[src/rtl/rst_seq_pkg.sv]
// Shared types and elaboration helpers for the staged reset sequencer.
package rst_seq_pkg;

  typedef enum logic [1:0] {
    HOLD,
    RELEASE,
    RUN
  } seq_state_t;

  // Hold and gap counts share one counter sized for the larger of the two.
  function automatic int unsigned cnt_width(input int unsigned hold_cycles,
                                            input int unsigned stagger);
    int unsigned m;
    m = (hold_cycles > stagger) ? hold_cycles : stagger;
    return $clog2(m + 1);
  endfunction

  function automatic bit params_ok(input int unsigned num_ch,
                                   input int unsigned sync_stages,
                                   input int unsigned hold_cycles,
                                   input int unsigned stagger);
    return (num_ch >= 1) && (sync_stages >= 2) && (hold_cycles >= 1) && (stagger >= 1);
  endfunction

endpackage

[src/rtl/arst_sync_hi.sv]
// Active-high reset synchronizer: asserts asynchronously, releases after SYNC_STAGES clocks.
module arst_sync_hi #(
  parameter int unsigned SYNC_STAGES = 4
) (
  input  logic clk,
  input  logic rst,
  output logic rst_sync
);

  logic [SYNC_STAGES-1:0] chain;

  always_ff @(posedge clk or posedge rst) begin
    if (rst) chain <= '1;
    else     chain <= {chain[SYNC_STAGES-2:0], 1'b0};
  end

  assign rst_sync = chain[SYNC_STAGES-1];

endmodule

[src/rtl/rst_sequencer.sv]
// Reset sequencer: holds all channels in reset, then releases them in order, STAGGER cycles apart.
module rst_sequencer
  import rst_seq_pkg::*;
#(
  parameter int unsigned NUM_CH      = 3,
  parameter int unsigned SYNC_STAGES = 4,
  parameter int unsigned HOLD_CYCLES = 8,
  parameter int unsigned STAGGER     = 2
) (
  input  logic              clk,
  input  logic              rst,
  input  logic              sw_rst_req_i,
  output logic [NUM_CH-1:0] rst_o,
  output logic              done_o
);

  localparam int unsigned CW = cnt_width(HOLD_CYCLES, STAGGER);
  localparam int unsigned IW = $clog2(NUM_CH + 1);
  localparam logic [CW-1:0] HOLD_TC  = CW'(HOLD_CYCLES - 1);
  localparam logic [CW-1:0] GAP_TC   = CW'(STAGGER - 1);
  localparam logic [IW-1:0] LAST_IDX = IW'(NUM_CH - 1);

  if (!params_ok(NUM_CH, SYNC_STAGES, HOLD_CYCLES, STAGGER)) begin : g_param_check
    $error("rst_sequencer: parameter out of range");
  end

  logic              rst_sync;
  seq_state_t        state, state_nx;
  logic [CW-1:0]     cnt, cnt_nx;
  logic [IW-1:0]     idx, idx_nx;
  logic [NUM_CH-1:0] rst_o_nx;
  logic              done_nx;

  arst_sync_hi #(.SYNC_STAGES(SYNC_STAGES)) u_sync (
    .clk      (clk),
    .rst      (rst),
    .rst_sync (rst_sync)
  );

  always_ff @(posedge clk or posedge rst) begin
    if (rst) begin
      state  <= HOLD;
      cnt    <= '0;
      idx    <= '0;
      rst_o  <= '1;
      done_o <= 1'b0;
    end else begin
      state  <= state_nx;
      cnt    <= cnt_nx;
      idx    <= idx_nx;
      rst_o  <= rst_o_nx;
      done_o <= done_nx;
    end
  end

  always_comb begin
    state_nx = state;
    cnt_nx   = cnt;
    idx_nx   = idx;
    rst_o_nx = rst_o;
    done_nx  = done_o;

    case (state)
      HOLD: begin
        rst_o_nx = '1;
        done_nx  = 1'b0;
        idx_nx   = '0;
        if (rst_sync) begin
          cnt_nx = '0;
        end else if (cnt == HOLD_TC) begin
          cnt_nx   = '0;
          rst_o_nx = ~NUM_CH'(1);
          if (NUM_CH == 1) begin
            state_nx = RUN;
            done_nx  = 1'b1;
          end else begin
            state_nx = RELEASE;
            idx_nx   = IW'(1);
          end
        end else begin
          cnt_nx = cnt + CW'(1);
        end
      end

      RELEASE: begin
        if (cnt == GAP_TC) begin
          cnt_nx   = '0;
          rst_o_nx = rst_o & ~(NUM_CH'(1) << idx);
          if (idx == LAST_IDX) begin
            state_nx = RUN;
            done_nx  = 1'b1;
          end else begin
            idx_nx = idx + IW'(1);
          end
        end else begin
          cnt_nx = cnt + CW'(1);
        end
      end

      RUN: begin
        rst_o_nx = '0;
        done_nx  = 1'b1;
      end

      default: begin
        state_nx = HOLD;
        rst_o_nx = '1;
        done_nx  = 1'b0;
        cnt_nx   = '0;
        idx_nx   = '0;
      end
    endcase

    // A software request overrides everything above, including a release due on this edge.
    if (sw_rst_req_i) begin
      state_nx = HOLD;
      cnt_nx   = '0;
      idx_nx   = '0;
      rst_o_nx = '1;
      done_nx  = 1'b0;
    end
  end

endmodule
[config.mk]
export PLATFORM = ihp-sg13g2
export DESIGN_NAME = rst_sequencer
export DESIGN_NICKNAME = d
export VERILOG_FILES = /design/src/rtl/rst_seq_pkg.sv /design/src/rtl/arst_sync_hi.sv /design/src/rtl/rst_sequencer.sv
export SDC_FILE = /design/constraint.sdc
export NUM_CORES = 1
export LEC_CHECK = 0
export ABC_AREA = 1
export BUFFER_PORTS_ARGS = -buffer_cell sg13g2_buf_4
export CORE_AREA = 20 20 83 86
export CTS_BUF_LIST = sg13g2_buf_8
export DETAILED_ROUTE_END_ITERATION = 8
export DIE_AREA = 0 0 103 106
export PLACE_DENSITY_LB_ADDON = 0.2
export SETUP_SLACK_MARGIN = 0.5
export SKIP_LAST_GASP = 1
export SLEW_MARGIN = 20
export SYNTH_ARGS = -nofsm -noshare
export SYNTH_HDL_FRONTEND = slang
export SYNTH_SLANG_ARGS = --single-unit
[constraint.sdc]
create_clock -name clk -period 1.03 [get_ports clk]
set_input_delay 0.1545 -clock clk [delete_from_list [all_inputs] [get_ports clk]]
set_output_delay 0.1545 -clock clk [all_outputs]
set_load 0.03 [all_outputs]
==> results.ini, run 1 <==
[cells_and_area]
drive_above_1_share_pct=37.7
final_common_cell=buf_1
multiInputGateArea_um2=566
antennaDiodeCount=0
fin_area_mm2=0.00193
area_growth_pct=38.0
nets=132
final_cell_mix=23 x buf_1, 16 x nand2_1, 14 x nand2_2
fin_cells=130
fillerInstances=230
regArea_um2=795

[grt]
antenna_found_initial=0
overflow=0
grt_max_degree=9
grt_usage_pct=3.49
grt_pass1_wl_um=3970
first_global_vias=685

[yosys]
yosysSeqAreaShare_pct=56.2
synth_warnings=1
syn_nets=94
synth_area_leaders=dfrbpq_1 56%, nand2_1 12%, inv_1 5.1%
avgSynthCellArea_um2=15.3
syn-cell-area_mm2=0.00140
postSynthCellCount=91
netlist.area_leader.share_pct=56.2
ys_seq_elements=16
synth_top_cell_by_area=dfrbpq_1
ys_types=16

[clocking]
cts_buffers=5
clkSinkCount=16
h-tree-depth=2
cts-root-buf=buf_8
cts_tree=done
clk_latency_ps=140
clkTransAtPathRegs_ps=20
cts.path.max_buffers=2

[timing]
finalCritPeriodShare_pct=81.6
grt_setup_unrepaired=true
drv_slew=0
setup_tns_ps=0
final.setup_skew_ps=1.66
period_minus_slack_ps=840
tightest_slew_ps=223
drv_fanout=0
whs_ps=193
finalSetupViolCount=0
timing_hold_violations_final=0
max_freq_ghz=1.19
slew_headroom_pct=91.1

[placement]
dp_cells=99
hpwl_um=1500
io_buffers=6
gp_congestion=0.474
dpl_cell_area_mm2=0.00152

[pwr]
pwr_density_cell_mw_per_mm2=749
irDropWorstVdd_mv=3.72
p_total_w=0.00144
leakagePower_nw=126

[detailed_routing]
wl_um=2340
drc_errors=0
wl_metal2_um=1380
via_per_inst=5.08
route.metal4.wl_um=47
first_pass_iters=5
wl_metal3_um=905
postRouteAntennaNets=0
wl_per_cell_um=18.0
via_count=660
drtIter0Drc=34

[run_status]
status=finished, final reports clean

[setup_path]
crit_cells=7
critPathBufInv=2
critPathMaxStageDelay_ps=210
cp_common_cell=nand2_1
cp_slowest_cell=dfrbpq_2
reg2reg_slack_ps=190
cp_top_family=simple AND/OR/NAND/NOR gates
path_cells=inv_4 > nor3_2 > buf_1 > nand2b_1 > nand2_1 > nand3_1 > nand2_1
cp_max_fo=4
critical_path_class=reg -> reg
rr_worst_depth=7
cp_data_required_time_ps=1050
worstSetupStartpointType=register
cp-end-kind=register
cp.arrival_ps=860

[floorplanning]
core_mm2=0.00377
die_w_um=103
tap_cells=0
initial_core_util_pct=37.0
die_h_um=106
dieArea_mm2=0.0109
pin_count=7
rows=16

[job]
maxCapViolCount=0

[worst_hold_path]
hold_class=reg -> reg
whs_path_depth=0

## Yosys cell counts, drive strengths merged
master,instances
nand2,30
dfrbpq,16
inv,15
nor2,10
o21ai,6
nand3,5
a21oi,2
a22oi,2
nand2b,1
nor2b,1
nor3,1
tiehi,1
xnor2,1
## metal layers
metal,GRT usage (%),part of all wire [%],vias to the layer above
Metal4,0,2.0,0
Metal2,9.75,59,278
Metal5,0,0,-
Metal3,4.94,39,12
Metal1,-,-,370
## repair_timing
action | CTS | global route
setup buffers | 18 | 5
resized for setup | 15 | 5
setup endpoints to repair | 16 | 16
hold buffers | 0 | 0
pin swaps | 6 | 7
## layout make-up
type                            instances  area share [%]
Sequential cell                        16            41.3
Multi-Input combinational cell         59            29.4
Timing Repair Buffer                   31            16.8
Clock buffer                            5            6.13
Inverter                               15            5.18
Clock inverter                          3           0.848
Tie cell                                1           0.377
## through the flow
stage                     setup WS [ps]  utilization, %
after global placement              172            40.4
after floorplan                     282               -
final                               190            51.0
after detailed placement            193            40.4
after CTS                           236            49.2
after global routing                140            51.0
## state kept, by name, summed over array words and instances, names as in the netlist
register and cells:
state 2, cnt 4, done_o 1, idx 2, u_sync.chain 4, rst_o 3
## cells by family (layout without fill, tap and decap cells)
| group | after synthesis | in the layout | share of synthesized area, % |
|---|---|---|---|
| xor+xnor | 1 | 1 | 1.04 |
| simple gates | 48 | 48 | 28.9 |
| buf+inv | 15 | 54 | 6.63 |
| other cells | 1 | 1 | 0.520 |
| compound gates | 10 | 10 | 6.76 |
| flops | 16 | 16 | 56.2 |
## where the power goes
group	switching (W)	total [W]	internal [W]
clock	0.000180	0.000546	0.000365
combinational	0.0000253	0.0000426	0.0000173
sequential	0.00000333	0.000853	0.000850
total	0.000209	0.00144	0.00123
## path summary, 6_finish.rpt
kind / startpoint / to
max: state[0] / idx[0]
min: u_sync.chain[2] / u_sync.chain[3]
max reg2reg: state[0] / idx[0]
min reg2reg: u_sync.chain[2] / u_sync.chain[3]
max in group asynchronous: rst / state[1]
min in group asynchronous: rst / cnt[1]
Note: power is estimated with default switching activity, not from simulation.
==> run 2: changes to the inputs <==
- clock period: 1.03 -> 0.8 ns (I/O delays scaled with it)
==> run 2 against run 1 <==
Compared with the run above: register-to-register slack worse by 200 ps; setup slack lost 200 ps; core utilization up 4.1 points; critical endpoint is now idx[1]; critical path depth is 1 lower; global-route usage up 0.13 points; die area is the same; the run now ends with setup timing unresolved.
==> results.ini, run 2 (synthesis results as in run 1) <==
[clocking]
cts_buffers=5
cts.hold.buffers_added=0
clk_latency_ps=140
cts-root-buf=buf_8
clkTransAtPathRegs_ps=30
cts_tree=done
clkSinkCount=16
h-tree-depth=2
cts.path.max_buffers=2

[detailed_routing]
wl_metal3_um=985
postRouteAntennaNets=0
via_count=696
via_per_inst=5.04
first_pass_iters=4
wl_per_cell_um=18.3
drtIter0Drc=40
drc_errors=0
route.metal4.wl_um=29
wl_um=2530
wl_metal2_um=1510

[worst_hold_path]
hp-start=u_sync.chain[0]
hold_end=u_sync.chain[1]
whs_path_depth=0
hold_class=reg -> reg

[grt]
antenna_found_initial=0
grt_pass1_wl_um=4030
grt_max_degree=9
overflow=0
first_global_vias=654
grt_usage_pct=3.62

[floorplanning]
die_h_um=106
core_mm2=0.00377
pin_count=7
die_w_um=103
tap_cells=0
rows=16
initial_core_util_pct=37.0
dieArea_mm2=0.0109

[timing]
timing_hold_violations_final=0
final.setup_skew_ps=3.65
worst_slack_ps=-7.88
drv_fanout=0
drv_slew=0
grt_setup_unrepaired=true
finalSetupViolCount=1
max_freq_ghz=1.24
period_minus_slack_ps=808
setup_tns_ps=-7.88
slew_headroom_pct=92.1
finalCritPeriodShare_pct=101
tightest_slew_ps=197

[pwr]
p_total_w=0.00189
pwr_density_cell_mw_per_mm2=909
leakagePower_nw=118
irDropWorstVdd_mv=8.04

[setup_path]
critical_path_class=reg -> reg
r2r_start=state[0]
cp.arrival_ps=830
cp_max_fo=5
reg2reg_to=idx[1]
crit_path_start=state[0]
rr_worst_depth=6
cp-end-kind=register
reg2reg_slack_ps=-8
worstSetupStartpointType=register
cp_data_required_time_ps=820

[cells_and_area]
fillerInstances=224
top_regs=cnt (4), u_sync.chain (4), rst_o (3)
area_growth_pct=49.2
fin_util_pct=55.1
drive_above_1_share_pct=40.6
final_common_cell=buf_1
fin_area_mm2=0.00208
final_cell_mix=26 x buf_1, 15 x nand2_2, 15 x nand2_1
antennaDiodeCount=0
nets=140

[run_status]
failed_checks=setup timing
status=finished, violations left

[placement]
gp_congestion=0.484
hpwl_um=1640
dpl_cell_area_mm2=0.00163
io_buffers=6

[job]
maxCapViolCount=0

-- run 2: cell types whose count changed in the layout (fill, tap and decap cells not counted), sizes merged --
cell,before,now
buf,36,44
-- run 2: per-layer routing --
| layer | share of wire (%) | GRT usage, % |
|---|---|---|
| Metal2 | 60 | 9.84 |
| Metal5 | 0 | 0 |
| Metal4 | 1.1 | 0 |
| Metal3 | 39 | 5.33 |
-- run 2: report_power, final --
part,switching (W),internal (W)
sequential,0.00000417,0.00110
clock,0.000238,0.000471
combinational,0.0000398,0.0000431
total,0.000282,0.00161
-- run 2: through the flow --
step,std cells,hold slack (ps),setup slack (ps)
2_1_floorplan,91,184,52.1
3_3_place_gp,108,185,-5.06
3_5_place_dp,108,187,-11.9
4_1_cts,129,192,14.3
5_1_grt,138,194,-79.3
6_report,138,192,-7.88
-- run 2: worst max-delay path by stage --
stage,to,slack [ps]
6_report,idx[1],-8
5_1_grt,idx[1],-80
3_5_place_dp,done_o,-10
3_3_place_gp,done_o,-5
2_1_floorplan,done_o,50
4_1_cts,idx[1],10
-- run 2: timing repair --
action / 4_1_cts / 5_1_grt
gates resized for setup: 18 / 7
setup buffers: 13 / 9
endpoints found under the setup margin: 26 / 20
pin swaps: 6 / 3
-- run 2: critical path: stages (launching register included) --
cell	delay, ps
dfrbpq_2	200
inv_4	40
nor3_2	170
nand2_2	140
nand2_2	60
nand2_1	50
nand2_1	30
-- run 2: area by class of cell --
| cell class | instances | area [um2] | area share (%) |
|---|---|---|---|
| sequential | 16 | 798 | 38.4 |
| multi-input combinational | 59 | 564 | 27.1 |
| timing repair buffer | 39 | 455 | 21.9 |
| inverter | 15 | 122 | 5.84 |
| clock buffer | 5 | 118 | 5.67 |
| clock inverter | 3 | 16.3 | 0.785 |
| tie | 1 | 7.26 | 0.349 |
==> run 3: changes to the inputs <==
- REMOVE_ABC_BUFFERS: unset -> 1
==> run 3 against run 2 <==
Compared with the run above: the run still ends with setup timing unresolved; sequential cell count is the same; sequential share of layout area is 1.0 points higher; global-route usage barely moved; die area stayed put; highest routed layer unchanged; via count decreased by 5.2%; clock skew decreased by 2.9 ps; setup slack lost 19 ps; clock power fell by 4.8%.
==> results.ini, run 3 (synthesis results as in run 1) <==
[run_status]
status=finished, violations left
failed_checks=setup timing

[clocking]
clk_latency_ps=140
cts_buffers=5
clkSinkCount=16
clkTransAtPathRegs_ps=20
cts-root-buf=buf_8
cts.path.max_buffers=2
h-tree-depth=2
cts.hold.buffers_added=0
cts_tree=done

[grt]
grt_usage_pct=3.57
grt_pass1_wl_um=4020
antenna_found_initial=0
first_global_vias=683
grt_max_degree=9
overflow=0

[setup_path]
cp_top_family=simple AND/OR/NAND/NOR gates
worstSetupStartpointType=register
cp_slowest_cell=dfrbpq_2
path_cells=buf_2 > buf_8 > nand2_2 > nor2_2 > nand2_2 > nand2_1 > nand3_1 > nand2_1
cp_max_fo=3
critical_path_class=reg -> reg
cp_data_required_time_ps=820
reg2reg_slack_ps=-30
critPathBufInv=2
cp.arrival_ps=850
cp-end-kind=register
critPathMaxStageDelay_ps=190

[timing]
timing_hold_violations_final=0
slew_headroom_pct=92.7
period_minus_slack_ps=827
whs_ps=191
max_freq_ghz=1.21
finalCritPeriodShare_pct=103
setup_tns_ps=-94.3
final.setup_skew_ps=0.772
drv_slew=0
drv_fanout=0
grt_setup_unrepaired=true
worst_slack_ps=-26.7
tightest_slew_ps=183
finalSetupViolCount=5

[cells_and_area]
final_common_cell=buf_1
antennaDiodeCount=0
drive_above_1_share_pct=41.5
fin_util_pct=53.4
final_cell_mix=24 x buf_1, 15 x nand2_2, 15 x nand2_1
nets=140
top_regs=cnt (4), u_sync.chain (4), rst_o (3)
area_growth_pct=44.3

[detailed_routing]
postRouteAntennaNets=0
via_count=660
drtIter0Drc=50
wl_per_cell_um=18.6
wl_um=2510
via_per_inst=4.89
first_pass_iters=3
drc_errors=0

[placement]
hpwl_um=1590
io_buffers=6
gp_congestion=0.475

[pwr]
pwr_density_cell_mw_per_mm2=920
p_total_w=0.00185
irDropWorstVdd_mv=6.87
leakagePower_nw=123

[job]
maxCapViolCount=0

[floorplanning]
dieArea_mm2=0.0109
die_w_um=103
core_mm2=0.00377
die_h_um=106
rows=16
initial_core_util_pct=37.0
pin_count=7
tap_cells=0

[worst_hold_path]
hold_class=reg -> reg

## run 3: power by group
| group | internal [W] | switching (W) |
|---|---|---|
| registers | 0.00109 | 0.00000440 |
| logic | 0.0000393 | 0.0000390 |
| clock network | 0.000459 | 0.000216 |
| total | 0.00159 | 0.000260 |
## run 3: stage by stage
stage               area [um2]  setup slack (ps)  std cells
global route              2010             -93.1        135
CTS                       1910             -9.39        127
global placement          1590             -64.5        112
finish                    2010             -26.7        135
floorplan                 1400              24.7         91
detailed placement        1590             -27.8        112
## run 3: what timing repair did
item	4_1_cts	5_1_grt
pin swaps	6	8
setup buffers	10	8
gates resized for setup	28	11
setup endpoints to repair	32	16
## run 3: path summary, 6_finish.rpt
path,start,endpoint,depth (start not counted)
hold reg to reg,u_sync.chain[0],u_sync.chain[1],0
min in group asynchronous,rst,u_sync.chain[1],3
setup reg to reg,cnt[0],idx[0],8
max in group asynchronous,rst,cnt[2],3
setup / recovery,cnt[0],idx[0],8
hold / removal,u_sync.chain[0],u_sync.chain[1],0
## run 3: final cells by class
class | instances | area [um2]
Multi-Input combinational cell | 59 | 570
Fill cell | 221 | 1760
Inverter | 15 | 103
Tie cell | 1 | 7.26
Timing Repair Buffer | 39 | 423
Sequential cell | 16 | 793
Clock buffer | 5 | 118
## run 3: metal layers
layer   track usage [%]  vias to the layer above  routed length (um)
Metal5                0                        -                   0
Metal3             5.10                       10                 913
Metal4                0                        0                  53
Metal2             9.93                      270                1540
Metal1                -                      380                   -
